[config.mk]
export PLATFORM = ihp-sg13g2
export DESIGN_NAME = toggle_event_receiver
export DESIGN_NICKNAME = d
export VERILOG_FILES = /design/src/rtl/toggle_event_receiver.sv
export SDC_FILE = /design/constraint.sdc
export NUM_CORES = 1
export LEC_CHECK = 0
export BUFFER_PORTS_ARGS = -buffer_cell sg13g2_buf_4
export CORE_MARGIN = 20
export CORE_UTILIZATION = 31
export DETAILED_ROUTE_END_ITERATION = 10
export SLEW_MARGIN = 20
export SYNTH_ARGS = -nofsm -noshare
export SYNTH_HDL_FRONTEND = slang
export SYNTH_SLANG_ARGS = --single-unit
[constraint.sdc]
create_clock -name clk -period 1.2 [get_ports clk]
set_clock_uncertainty 0.2 [all_clocks]
set_input_delay 0.3 -clock clk [delete_from_list [all_inputs] [get_ports clk]]
set_output_delay 0.3 -clock clk [all_outputs]
set_load 0.02 [all_outputs]
[src/rtl/toggle_event_receiver.sv]
// Toggle-signalling receive end: synchronizes a remote toggle line, turns each flip
// into a pending event, and returns one acknowledge flip per consumed event.
module toggle_event_receiver #(
    parameter int SYNC_STAGES = 2,
    parameter int CNT_W       = 4
) (
    input  logic             clk,
    input  logic             reset,
    input  logic             tgl_in,
    output logic             evt_pulse,
    output logic             evt_valid,
    input  logic             evt_ready,
    output logic [CNT_W-1:0] evt_count,
    output logic             ack_tgl,
    output logic             overflow,
    input  logic             clr_ovf
);

    typedef enum logic {PRIME = 1'b0, RUN = 1'b1} state_t;

    localparam logic [CNT_W-1:0] CNT_MAX    = '1;
    localparam logic [2:0]       PRIME_LAST = 3'(SYNC_STAGES);

    state_t                 r_state;
    logic [SYNC_STAGES-1:0] r_sync;
    logic                   r_ref;
    logic [2:0]             r_prime_cnt;

    logic w_sync_out;
    logic w_edge;
    logic w_accept;
    logic w_lost;

    assign w_sync_out = r_sync[SYNC_STAGES-1];
    // Edges are only recognised once the reference bit has been primed.
    assign w_edge     = (r_state == RUN) && (w_sync_out != r_ref);
    assign evt_valid  = (evt_count != '0);
    assign w_accept   = evt_valid & evt_ready;
    assign w_lost     = w_edge & ~w_accept & (evt_count == CNT_MAX);

    always_ff @(posedge clk) begin
        if (reset) begin
            r_state     <= PRIME;
            r_sync      <= '0;
            r_ref       <= 1'b0;
            r_prime_cnt <= '0;
            evt_pulse   <= 1'b0;
            evt_count   <= '0;
            ack_tgl     <= 1'b0;
            overflow    <= 1'b0;
        end else begin
            r_sync    <= {r_sync[SYNC_STAGES-2:0], tgl_in};
            evt_pulse <= w_edge;

            case (r_state)
                PRIME: begin
                    if (r_prime_cnt == PRIME_LAST) begin
                        r_ref   <= w_sync_out;
                        r_state <= RUN;
                    end else begin
                        r_prime_cnt <= r_prime_cnt + 3'd1;
                    end
                end
                RUN:     r_ref <= w_sync_out;
                default: r_state <= PRIME;
            endcase

            // Push and accept together leave the count as is.
            if (w_edge && !w_accept && evt_count != CNT_MAX)
                evt_count <= evt_count + 1'b1;
            else if (!w_edge && w_accept)
                evt_count <= evt_count - 1'b1;

            if (w_accept)
                ack_tgl <= ~ack_tgl;

            if (w_lost)
                overflow <= 1'b1;
            else if (clr_ovf)
                overflow <= 1'b0;
        end
    end

endmodule
==> results.md, run 1 <==
- Maximum Capacitance Violations: 0
- Synth Warn #: 1
- Combined area of all synthesized cells: 1350 um2
- Clock latency on the worst-skew pair: 0.17 ns
- First-pass iteration count of the detailed router: 4
- Worst R2R Setup Slack: 0.005 ns
- Metal2 usage: 7.56%
- Count of vias placed by the detailed router: 643
- RD Place Congestion: 0.473
- CTS H-tree depth: 1
- Initial detailed-routing violation count: 46
- Hold violation count in the final report: 0
- R2R Path End: evt_count[2]$_SDFFE_PP0P_
- Total global routing overflow: 0
- Cell row count: 16
- Outcome: completed
- Share of final-layout standard cells stronger than drive strength 1: 27.2%
- Core Box Area: 3980 um2
- Metal3 GRT Util: 5.43%
- Fin crit period: 1.19 ns
- Slack of the critical path: 0.00527 ns
- TritonCTS buffer count: 3
- Post-synth cell types: 25
- Antenna violations before repair: 0
- Remaining max-slew budget at the tightest pin: 93.8%
- Aggregate routed wire length: 2340 um
- End-of-flow core utilization: 44.6%
- FF+latch count, synth: 14
- Setup tns final: 0 ns
- Pwr/cell area: 586 nW/um2
- Clock transition at path regs: 0.07 ns
- Per-cell routed wire length: 18.7 um
- P&R area growth vs syn: 31.6%
- Global-route wire length before repair: 3810 um
- Number of instances in the synthesized netlist: 83
- Initial cell density of the core: 33.9%
- Capture point of the critical path: evt_count[2]$_SDFFE_PP0P_
- Startpoint of the worst setup timing path: r_ref$_SDFFE_PP0P_
- Num tapcells: 0
- Horizontal extent of the die: 106 um
- Reg2Reg Launch Point: r_ref$_SDFFE_PP0P_
- Worst-case setup slack after placement: -0.0639 ns
- Number of endpoints failing setup at the final stage: 0
- Clock tree sinks: 14
- Most heavily used metal layer in global routing: Metal2
- Via density: 5.14
- Number of primary I/O pins: 13
- Type of element capturing the critical path: register
- Crit path launch type: register
- Detailed-route DRC error count: 0
- Post-route fraction of the period consumed by the critical path: 99.6%
- Global routing Metal4 resource utilization: 0%
- Highest net fanout along the worst path: 4
- Net count reported at finish: 132
- Share of the yosys chip area belonging to registers: 50.9%
- Depth of the most critical reg-to-reg path: 5
- Die Outline Area: 11200 um2
- Detailed-placement wirelength estimate: 1780 um
- Count of antenna-violating nets left after detailed routing: 0
- Count of hold-fix buffers inserted at cts: 0
- Via count of the first global-routing pass: 625
- Leakage Power: 141 nW
- Peak supply drop: 2.59 mV
- Clk Tree Root Cell: sg13g2_buf_2
- Count of input and output buffers: 12
- TritonCTS clock tree: built
- Die height: 106 um
- Synthesized area per cell: 16.2 um2
- Hold/Removal Path Class: reg -> reg
- Type of the worst setup path: reg -> reg
- Antenna cell count: 0
- Worst slew pin tran: 0.155 ns
- Pins over their fanout limit: 0
- Maximum number of pins on one net before global-route repair: 9
- Number of buffers between clock root and the deepest sink: 2
- Critical Path AT: 1.06 ns
- Required time reported for the critical path endpoint: 1.06 ns
- Setup repair after global routing missed its margin: true
- GRT Resource Usage Total: 3.18%
- Maximum clock rate: 837 MHz
- Final max-slew violation count: 0
[through the flow]
stage / power (mW) / cells / hold WS [ns] / cell area, um2
CTS: 1.04 / 122 / 0.0653 / 1720
global route: 1.09 / 125 / 0.0569 / 1770
global placement: 0.908 / 115 / 0.0530 / 1650
floorplan: 0.870 / 96 / 0.0464 / 1450
finish: 1.04 / 125 / 0.0705 / 1770
detailed placement: 0.910 / 115 / 0.0524 / 1650
[worst min-delay path by stage]
stage	slack, ns	to	from	depth (start not counted)
final	0.07	r_sync[1]$_SDFF_PP0_	r_sync[0]$_SDFF_PP0_	1
after floorplan	0.05	r_sync[1]$_SDFF_PP0_	r_sync[0]$_SDFF_PP0_	1
after global placement	0.05	r_sync[1]$_SDFF_PP0_	r_sync[0]$_SDFF_PP0_	1
after CTS	0.07	r_sync[0]$_SDFF_PP0_	tgl_in	2
after global routing	0.06	r_sync[0]$_SDFF_PP0_	tgl_in	2
after detailed placement	0.05	r_sync[1]$_SDFF_PP0_	r_sync[0]$_SDFF_PP0_	1
[kinds of logic after synthesis]
family / Yosys count / synth area share [%]
AOI/OAI and AO/OA: 16 / 12.0
buffers and inverters: 7 / 4.85
xor gates and xnor gates: 5 / 5.38
DFF: 14 / 50.9
other: 1 / 0.538
and+or+nand+nor: 40 / 26.4
[timing repair]
item                                    CTS  global route
pin swaps                                 3            10
endpoints found under the setup margin    2             6
gates resized for setup                   4             9
setup buffers                             4             4
[where the power goes]
part           internal, mW  switching (mW)  total (mW)
logic                0.0853          0.0796       0.165
registers             0.710          0.0321       0.742
clock network        0.0502          0.0836       0.134
total                 0.845           0.195        1.04
[synth_stat cells, drive strengths merged]
cell / n / area (um2)
nand2b: 4 / 36.3
xnor2: 2 / 29.0
nor2: 10 / 72.6
nor4: 3 / 32.7
o21ai: 6 / 54.4
nand3: 2 / 18.1
nor2b: 6 / 54.4
nand4: 1 / 10.9
a21oi: 6 / 54.4
a21o: 1 / 12.7
inv: 3 / 16.3
tiehi: 1 / 7.26
nor3: 5 / 52.6
a22oi: 1 / 10.8
xor2: 3 / 43.5
and2: 1 / 10.9
buf: 4 / 49.0
nand2: 7 / 54.4
nand3b: 1 / 12.7
dfrbpq: 14 / 686
a221oi: 2 / 29.0
[per-layer routing]
metal	share of wire (%)	wire length, um	up-vias
Metal2	52	1220	271
Metal5	0	0	-
Metal4	0.77	18	0
Metal3	47	1110	8
Metal1	-	-	364
[registers in the layout, summed over array words and instances (netlist names)]
register,cells
evt_count,4
r_prime_cnt,3
r_sync,2
ack_tgl,1
evt_pulse,1
overflow,1
r_ref,1
r_state,1
[layout make-up]
type,count,area [um2]
Fill cell,268,2200
Sequential cell,14,691
Multi-Input combinational cell,61,619
Timing Repair Buffer,30,319
Tie cell,14,102
Clock buffer,3,27.2
Inverter,3,16.3
[layout by cell type, fill, tap and decap left out]
cell             count
sg13g2_a21o_1        1
sg13g2_nor3_2        2
sg13g2_nor4_1        2
sg13g2_nor3_1        3
sg13g2_buf_1        10
sg13g2_a21oi_1       6
sg13g2_dfrbpq_1     11
sg13g2_nor2b_2       1
sg13g2_nand3_1       2
sg13g2_xnor2_1       2
sg13g2_and2_2        1
sg13g2_nor2_1       10
sg13g2_a221oi_1      2
sg13g2_inv_1         3
sg13g2_nand2_2       3
sg13g2_a22oi_1       1
sg13g2_o21ai_1       6
sg13g2_nand2b_1      4
sg13g2_nand2_1       4
sg13g2_xor2_1        3
sg13g2_tiehi        14
sg13g2_nor4_2        1
sg13g2_buf_2        11
sg13g2_nand4_1       1
sg13g2_nand3b_1      1
sg13g2_nor2b_1       5
sg13g2_dfrbpq_2      3
sg13g2_buf_4        12
[worst max-delay path, cell delays in order (launching register included)]
cell and delay (ns):
sg13g2_dfrbpq_2 0.21, sg13g2_xor2_1 0.16, sg13g2_and2_2 0.17, sg13g2_nand3_1 0.13
sg13g2_a221oi_1 0.17, sg13g2_nor4_1 0.06
Power figures use the tool's default switching activity.
==> run 2: changes to the inputs <==
Clock period 1.2 ns to 1.34 ns, I/O delays scaled along.
==> run 2 against run 1 <==
Hold slack better by 0.0036 ns. First-iteration DRC count is 8.7% lower. Wire length is 2.9% higher. Via count is 0.78% higher. Power is 11% lower. Sequential share of layout area is 2.0 points higher.
==> results.md, run 2 (synthesis gave the netlist of run 1 again) <==
- End-of-flow core utilization: 42.3% (was 44.6%)
- Pwr/cell area: 554 nW/um2 (was 586 nW/um2)
- Initial cell density of the core: 33.9% (unchanged)
- Maximum clock rate: 768 MHz
- Hold violation count in the final report: 0 (unchanged)
- Antenna cell count: 0 (unchanged)
- Startpoint of the worst setup timing path: evt_count[2]$_SDFFE_PP0P_ (was r_ref$_SDFFE_PP0P_)
- Antenna violations before repair: 0 (unchanged)
- Clock latency on the worst-skew pair: 0.18 ns (was 0.17 ns)
- Clk Tree Root Cell: sg13g2_buf_2 (unchanged)
- Maximum number of pins on one net before global-route repair: 9 (unchanged)
- Cell row count: 16 (unchanged)
- Worst path depth: 3 (was 5)
- Total global routing overflow: 0 (unchanged)
- Pins over their fanout limit: 0 (unchanged)
- Count of hold-fix buffers inserted at cts: 0 (unchanged)
- Via density: 5.54 (was 5.14)
- Worst slew pin tran: 0.170 ns (was 0.155 ns)
- Number of buffer and inverter stages on the critical path: 1 (was 0)
- Maximum Capacitance Violations: 0 (unchanged)
- Fin crit period: 1.30 ns
- Clock transition at path regs: 0.08 ns (was 0.07 ns)
- Num tapcells: 0 (unchanged)
- Detailed-placement wirelength estimate: 1810 um (was 1780 um)
- Initial detailed-routing violation count: 42 (was 46)
- CTS H-tree depth: 1 (unchanged)
- Clock tree sinks: 14 (unchanged)
- Delay contributed by the slowest stage of the critical path: 0.24 ns (was 0.21 ns)
- Crit-path slowest cell: sg13g2_dfrbpq_2 (unchanged)
- Number of buffers between clock root and the deepest sink: 2 (unchanged)
- Via count of the first global-routing pass: 683 (was 625)
- Post-route fraction of the period consumed by the critical path: 97.1%
- Depth of the most critical reg-to-reg path: 5 (unchanged)
- Net count reported at finish: 124 (was 132)
- Remaining max-slew budget at the tightest pin: 93.2% (was 93.8%)
- Critical-path cell list: nor3_2 -> nand2_2 -> buf_4 (was xor2_1 -> and2_2 -> nand3_1 -> a221oi_1 -> nor4_1)
- Most frequent cells in the layout: sg13g2_tiehi, sg13g2_dfrbpq_1, sg13g2_buf_4 (was sg13g2_tiehi, sg13g2_buf_4, sg13g2_dfrbpq_1, sg13g2_buf_2)
- Highest net fanout along the worst path: 5 (was 4)
- Detailed-route DRC error count: 0 (unchanged)
- Worst R2R Setup Slack: 0.12 ns (was 0.005 ns)
- Max FFs per register: 4 (unchanged)
- GRT Resource Usage Total: 3.24% (was 3.18%)
- Number of endpoints failing setup at the final stage: 0 (unchanged)
- Type of element capturing the critical path: primary output (was register)
- RD Place Congestion: 0.508 (was 0.473)
- Sum of Metal3 wire segment lengths after detailed routing: 1200 um (was 1110 um)
- First-pass iteration count of the detailed router: 3 (was 4)
- Leakage Power: 147 nW (was 141 nW)
- Core Box Area: 3980 um2 (unchanged)
- Share of final-layout standard cells stronger than drive strength 1: 18.8% (was 27.2%)
- Die height: 106 um (unchanged)
- Required time reported for the critical path endpoint: 0.81 ns (was 1.06 ns)
- Per-cell routed wire length: 20.6 um (was 18.7 um)
- TritonCTS buffer count: 3 (unchanged)
- Peak supply drop: 6.05 mV (was 2.59 mV)
- Worst hold path startpoint: r_sync[0]$_SDFF_PP0_ (unchanged)
- P&R area growth vs syn: 24.8% (was 31.6%)
- Register with the most flip-flops: evt_count (unchanged)
- Capture point of the critical path: evt_valid (was evt_count[2]$_SDFFE_PP0P_)
- Sum of Metal4 wire segment lengths after detailed routing: 27 um (was 18 um)
- Count of input and output buffers: 12 (unchanged)
- Global-route wire length before repair: 4000 um (was 3810 um)
- Count of antenna-violating nets left after detailed routing: 0 (unchanged)
- Hold Worst Slack: 0.0740 ns (was 0.0705 ns)
- Final max-slew violation count: 0 (unchanged)
- Metal2 layer wirelength in the final routing: 1180 um (was 1220 um)
- R2R Path End: evt_count[2]$_SDFFE_PP0P_ (unchanged)
- Number of primary I/O pins: 13 (unchanged)
- Hold/Removal Path Class: reg -> reg (unchanged)
- Cell class contributing the biggest share of worst-path delay: simple AND/OR/NAND/NOR gates (unchanged)
- Type of the worst setup path: reg -> out (was reg -> reg)
- Die Outline Area: 11200 um2 (unchanged)
- Horizontal extent of the die: 106 um (unchanged)
- Registers with the highest flip-flop counts: evt_count x4, r_prime_cnt x3, r_sync x2 (unchanged)
- TritonCTS clock tree: built (unchanged)
- Aggregate routed wire length: 2410 um (was 2340 um)
- Outcome: completed (unchanged)
- Most common library cell in the layout ignoring fill and taps: sg13g2_tiehi (unchanged)
- Critical Path AT: 0.77 ns (was 1.06 ns)
- Crit path launch type: register (unchanged)
- Reg2Reg Launch Point: r_ref$_SDFFE_PP0P_ (unchanged)
- Count of vias placed by the detailed router: 648 (was 643)
run 2: power breakdown:
part / internal, mW / switching, mW / total (mW)
registers: 0.633 / 0.0301 / 0.664
clock network: 0.0452 / 0.0815 / 0.127
logic: 0.0705 / 0.0705 / 0.141
total: 0.749 / 0.182 / 0.931
run 2: cell type report:
cell class	instances	area (um2)
fillers	263	2300
flip-flops and latches	14	689
multi-input cells	61	601
repair buffers	22	247
tie cells	14	102
clock buffers	3	27.2
inverters	3	16.3
run 2: repair_timing:
action	in CTS	in global routing
pin swaps	0	1
gates resized for setup	1	3
setup buffers	0	2
endpoints found under the setup margin	1	1
run 2: worst min path at each step:
stage	endpoint	slack, ns	cells past startpoint
final	r_sync[1]$_SDFF_PP0_	0.07	1
after global routing	r_sync[1]$_SDFF_PP0_	0.09	1
after CTS	r_sync[1]$_SDFF_PP0_	0.08	1
after detailed placement	r_sync[1]$_SDFF_PP0_	0.05	1
after global placement	r_sync[1]$_SDFF_PP0_	0.05	1
after floorplan	r_sync[1]$_SDFF_PP0_	0.05	1
run 2: stage by stage:
| step | setup TNS (ns) | instance area, um2 | instances | power (mW) | setup WS, ns |
|---|---|---|---|---|---|
| 2_1_floorplan | 0 | 1440 | 96 | 0.779 | 0.130 |
| 3_3_place_gp | 0 | 1630 | 112 | 0.813 | 0.0951 |
| 3_5_place_dp | 0 | 1630 | 112 | 0.815 | 0.121 |
| 4_1_cts | 0 | 1660 | 115 | 0.935 | 0.00287 |
| 5_1_grt | -0.0191 | 1680 | 117 | 0.973 | -0.0191 |
| 6_report | 0 | 1680 | 117 | 0.931 | 0.0387 |
run 2: metal layers:
layer / part of all wire [%] / GRT usage (%) / vias up
Metal2: 49 / 7.56 / 293
Metal5: 0 / 0 / -
Metal4: 1.1 / 0 / 0
Metal3: 50 / 5.63 / 8
Metal1: - / - / 347
run 2: worst reg2reg max path, stage by stage (launching register included):
cell	delay (ns)
sg13g2_dfrbpq_1	0.21
sg13g2_xor2_1	0.17
sg13g2_and2_2	0.17
sg13g2_nand3_1	0.12
sg13g2_a221oi_1	0.19
sg13g2_nor4_1	0.06
==> run 3: changes to the inputs <==
Settings changed: CELL_PAD_IN_SITES_DETAIL_PLACEMENT from default to 0, CELL_PAD_IN_SITES_GLOBAL_PLACEMENT from default to 1, CORE_MARGIN 20 to 22, PLACE_DENSITY_LB_ADDON from default to 0.1.
==> run 3 against run 2 <==
Utilization decreased by 2.8 points. Worst setup slack improved by 0.041 ns. Fmax up 3.3%. Sequential share of layout area rose by 0.20 points. Largest cell class unchanged. Wire length is 5.9% lower. Flip-flop and latch count did not move. Highest routed layer unchanged.
==> results.md, run 3 (synthesis gave the netlist of run 1 again) <==
- Die Outline Area: 12100 um2 (was 11200 um2)
- Via density: 5.22 (was 5.54)
- Number of primary I/O pins: 13 (unchanged)
- Pwr/cell area: 556 nW/um2 (was 554 nW/um2)
- Clk Tree Root Cell: sg13g2_buf_2 (unchanged)
- Num tapcells: 0 (unchanged)
- Antenna cell count: 0 (unchanged)
- Clock latency on the worst-skew pair: 0.17 ns (was 0.18 ns)
- Horizontal extent of the die: 110 um (was 106 um)
- Register with the most flip-flops: evt_count (unchanged)
- Global-route wire length before repair: 3730 um (was 4000 um)
- Crit path launch type: register (unchanged)
- Outcome: completed (unchanged)
- Count of hold-fix buffers inserted at cts: 0 (unchanged)
- Clock transition at path regs: 0.08 ns (about the same)
- Post-route cell area: 1670 um2 (was 1680 um2)
- Worst slew pin tran: 0.169 ns (was 0.170 ns)
- Critical Path AT: 0.72 ns (was 0.77 ns)
- Leakage Power: 163 nW (was 147 nW)
- Overall power after layout: 0.928 mW (was 0.931 mW)
- Metal2 layer wirelength in the final routing: 1100 um (was 1180 um)
- Highest net fanout along the worst path: 5 (unchanged)
- Number of endpoints failing setup at the final stage: 0 (unchanged)
- Detailed-route DRC error count: 0 (unchanged)
- Cell row count: 17 (was 16)
- TritonCTS clock tree: built (unchanged)
- Total global routing overflow: 0 (unchanged)
- P&R area growth vs syn: 23.8% (was 24.8%)
- GRT Resource Usage Total: 2.83% (was 3.24%)
- Worst R2R Setup Slack: 0.11 ns (was 0.12 ns)
- Capture endpoint of the worst hold path: r_sync[1]$_SDFF_PP0_ (unchanged)
- Maximum clock rate: 794 MHz (was 768 MHz)
- Registers with the highest flip-flop counts: evt_count x4, r_prime_cnt x3, r_sync x2 (unchanged)
- Cell Area, Placed: 1630 um2 (unchanged)
- Most frequent cells in the layout: sg13g2_tiehi, sg13g2_dfrbpq_1, sg13g2_buf_4 (unchanged)
- Maximum number of pins on one net before global-route repair: 9 (unchanged)
- Per-cell routed wire length: 19.7 um (was 20.6 um)
- Hold violation count in the final report: 0 (unchanged)
- Sum of Metal3 wire segment lengths after detailed routing: 1150 um (was 1200 um)
- Net count reported at finish: 122 (was 124)
- Sum of Metal4 wire segment lengths after detailed routing: 18 um (was 27 um)
- Antenna violations before repair: 0 (unchanged)
- Fin crit period: 1.26 ns (was 1.30 ns)
- Max FFs per register: 4 (unchanged)
- R2R Path End: evt_count[2]$_SDFFE_PP0P_ (unchanged)
- Initial cell density of the core: 31.9% (was 33.9%)
- Clock tree sinks: 14 (unchanged)
- Detailed-placement wirelength estimate: 1830 um (was 1810 um)
- Remaining max-slew budget at the tightest pin: 93.2% (about the same)
- Reg2Reg Launch Point: r_sync[1]$_SDFF_PP0_ (was r_ref$_SDFFE_PP0P_)
- Via count of the first global-routing pass: 642 (was 683)
- First-pass iteration count of the detailed router: 4 (was 3)
- RD Place Congestion: 0.491 (was 0.508)
- Maximum Capacitance Violations: 0 (unchanged)
- Pins over their fanout limit: 0 (unchanged)
- Aggregate routed wire length: 2270 um (was 2410 um)
- Hold/Removal Path Class: reg -> reg (unchanged)
- Number of buffers between clock root and the deepest sink: 2 (unchanged)
- Core Box Area: 4230 um2 (was 3980 um2)
- Setup repair after global routing missed its margin: false
- Share of final-layout standard cells stronger than drive strength 1: 20.0% (was 18.8%)
- Count of input and output buffers: 12 (unchanged)
- Initial detailed-routing violation count: 30 (was 42)
- Cell depth of the worst min-delay path: 1 (unchanged)
- Type of the worst setup path: reg -> out (unchanged)
- Post-route fraction of the period consumed by the critical path: 94.0% (was 97.1%)
- Count of vias placed by the detailed router: 600 (was 648)
- CTS H-tree depth: 1 (unchanged)
- Depth of the most critical reg-to-reg path: 5 (unchanged)
- Worst hold path startpoint: r_sync[0]$_SDFF_PP0_ (unchanged)
- Required time reported for the critical path endpoint: 0.81 ns (about the same)
- Most common library cell in the layout ignoring fill and taps: sg13g2_tiehi (unchanged)
- Count of buffers added by post-CTS timing repair for setup: 0 (unchanged)
- TritonCTS buffer count: 3 (unchanged)
- Peak supply drop: 1.92 mV (was 6.05 mV)
- Die height: 110 um (was 106 um)
- Count of antenna-violating nets left after detailed routing: 0 (unchanged)
- End-of-flow core utilization: 39.5% (was 42.3%)
- Final max-slew violation count: 0 (unchanged)
- Type of element capturing the critical path: primary output (unchanged)
- Setup tns final: 0 ns (unchanged)
==> run 3: changes by cell type in the layout (fill, tap and decap cells not counted), sizes merged <==
| cell | previous run | this run |
|---|---|---|
| buf | 25 | 23 |
==> run 3: final cells by class <==
class / instances / area [um2]
fill: 290 / 2560
tie: 14 / 102
timing repair buffer: 20 / 236
inverter: 3 / 16.3
multi-input combinational: 61 / 601
sequential: 14 / 688
clock buffer: 3 / 27.2
==> run 3: critical path, stage by stage (launching register included) <==
cell and delay (ns):
sg13g2_dfrbpq_2 0.23, sg13g2_nor3_2 0.14, sg13g2_nand2_2 0.09, sg13g2_buf_4 0.09
==> run 3: layer usage <==
layer	track usage (%)	share of wire (%)	vias up
Metal1	-	-	346
Metal5	0	0	-
Metal3	5.15	51	6
Metal2	6.27	48	248
Metal4	0	0.79	0
==> run 3: worst max-delay path by stage <==
stage | from | to | slack [ns] | depth (start not counted)
6_report | evt_count[2]$_SDFFE_PP0P_ | evt_valid | 0.08 | 3
5_1_grt | evt_count[2]$_SDFFE_PP0P_ | evt_valid | 0.02 | 3
4_1_cts | evt_count[2]$_SDFFE_PP0P_ | evt_valid | 0.005 | 3
3_5_place_dp | evt_ready | evt_count[2]$_SDFFE_PP0P_ | 0.07 | 6
3_3_place_gp | evt_ready | evt_count[2]$_SDFFE_PP0P_ | 0.09 | 6
2_1_floorplan | evt_count[1]$_SDFFE_PP0P_ | ack_tgl$_SDFFE_PP0P_ | 0.13 | 6
==> run 3: repair_timing <==
action | in CTS | in global routing
setup endpoints to repair | 2 | 3
resized for setup | 2 | 3
hold endpoints to repair | 0 | 0
==> run 3: stage by stage <==
step	hold WS (ns)	std cells	setup slack, ns
after CTS	0.0809	115	0.00514
final	0.0758	115	0.0801
after detailed placement	0.0569	112	0.0654
after floorplan	0.0464	96	0.130
after global placement	0.0494	112	0.0861
after global routing	0.0786	115	0.0168
==> run 3: report_power, final <==
part | switching, mW | total (mW) | internal [mW]
clock network | 0.0794 | 0.125 | 0.0451
logic | 0.0689 | 0.139 | 0.0699
registers | 0.0309 | 0.664 | 0.634
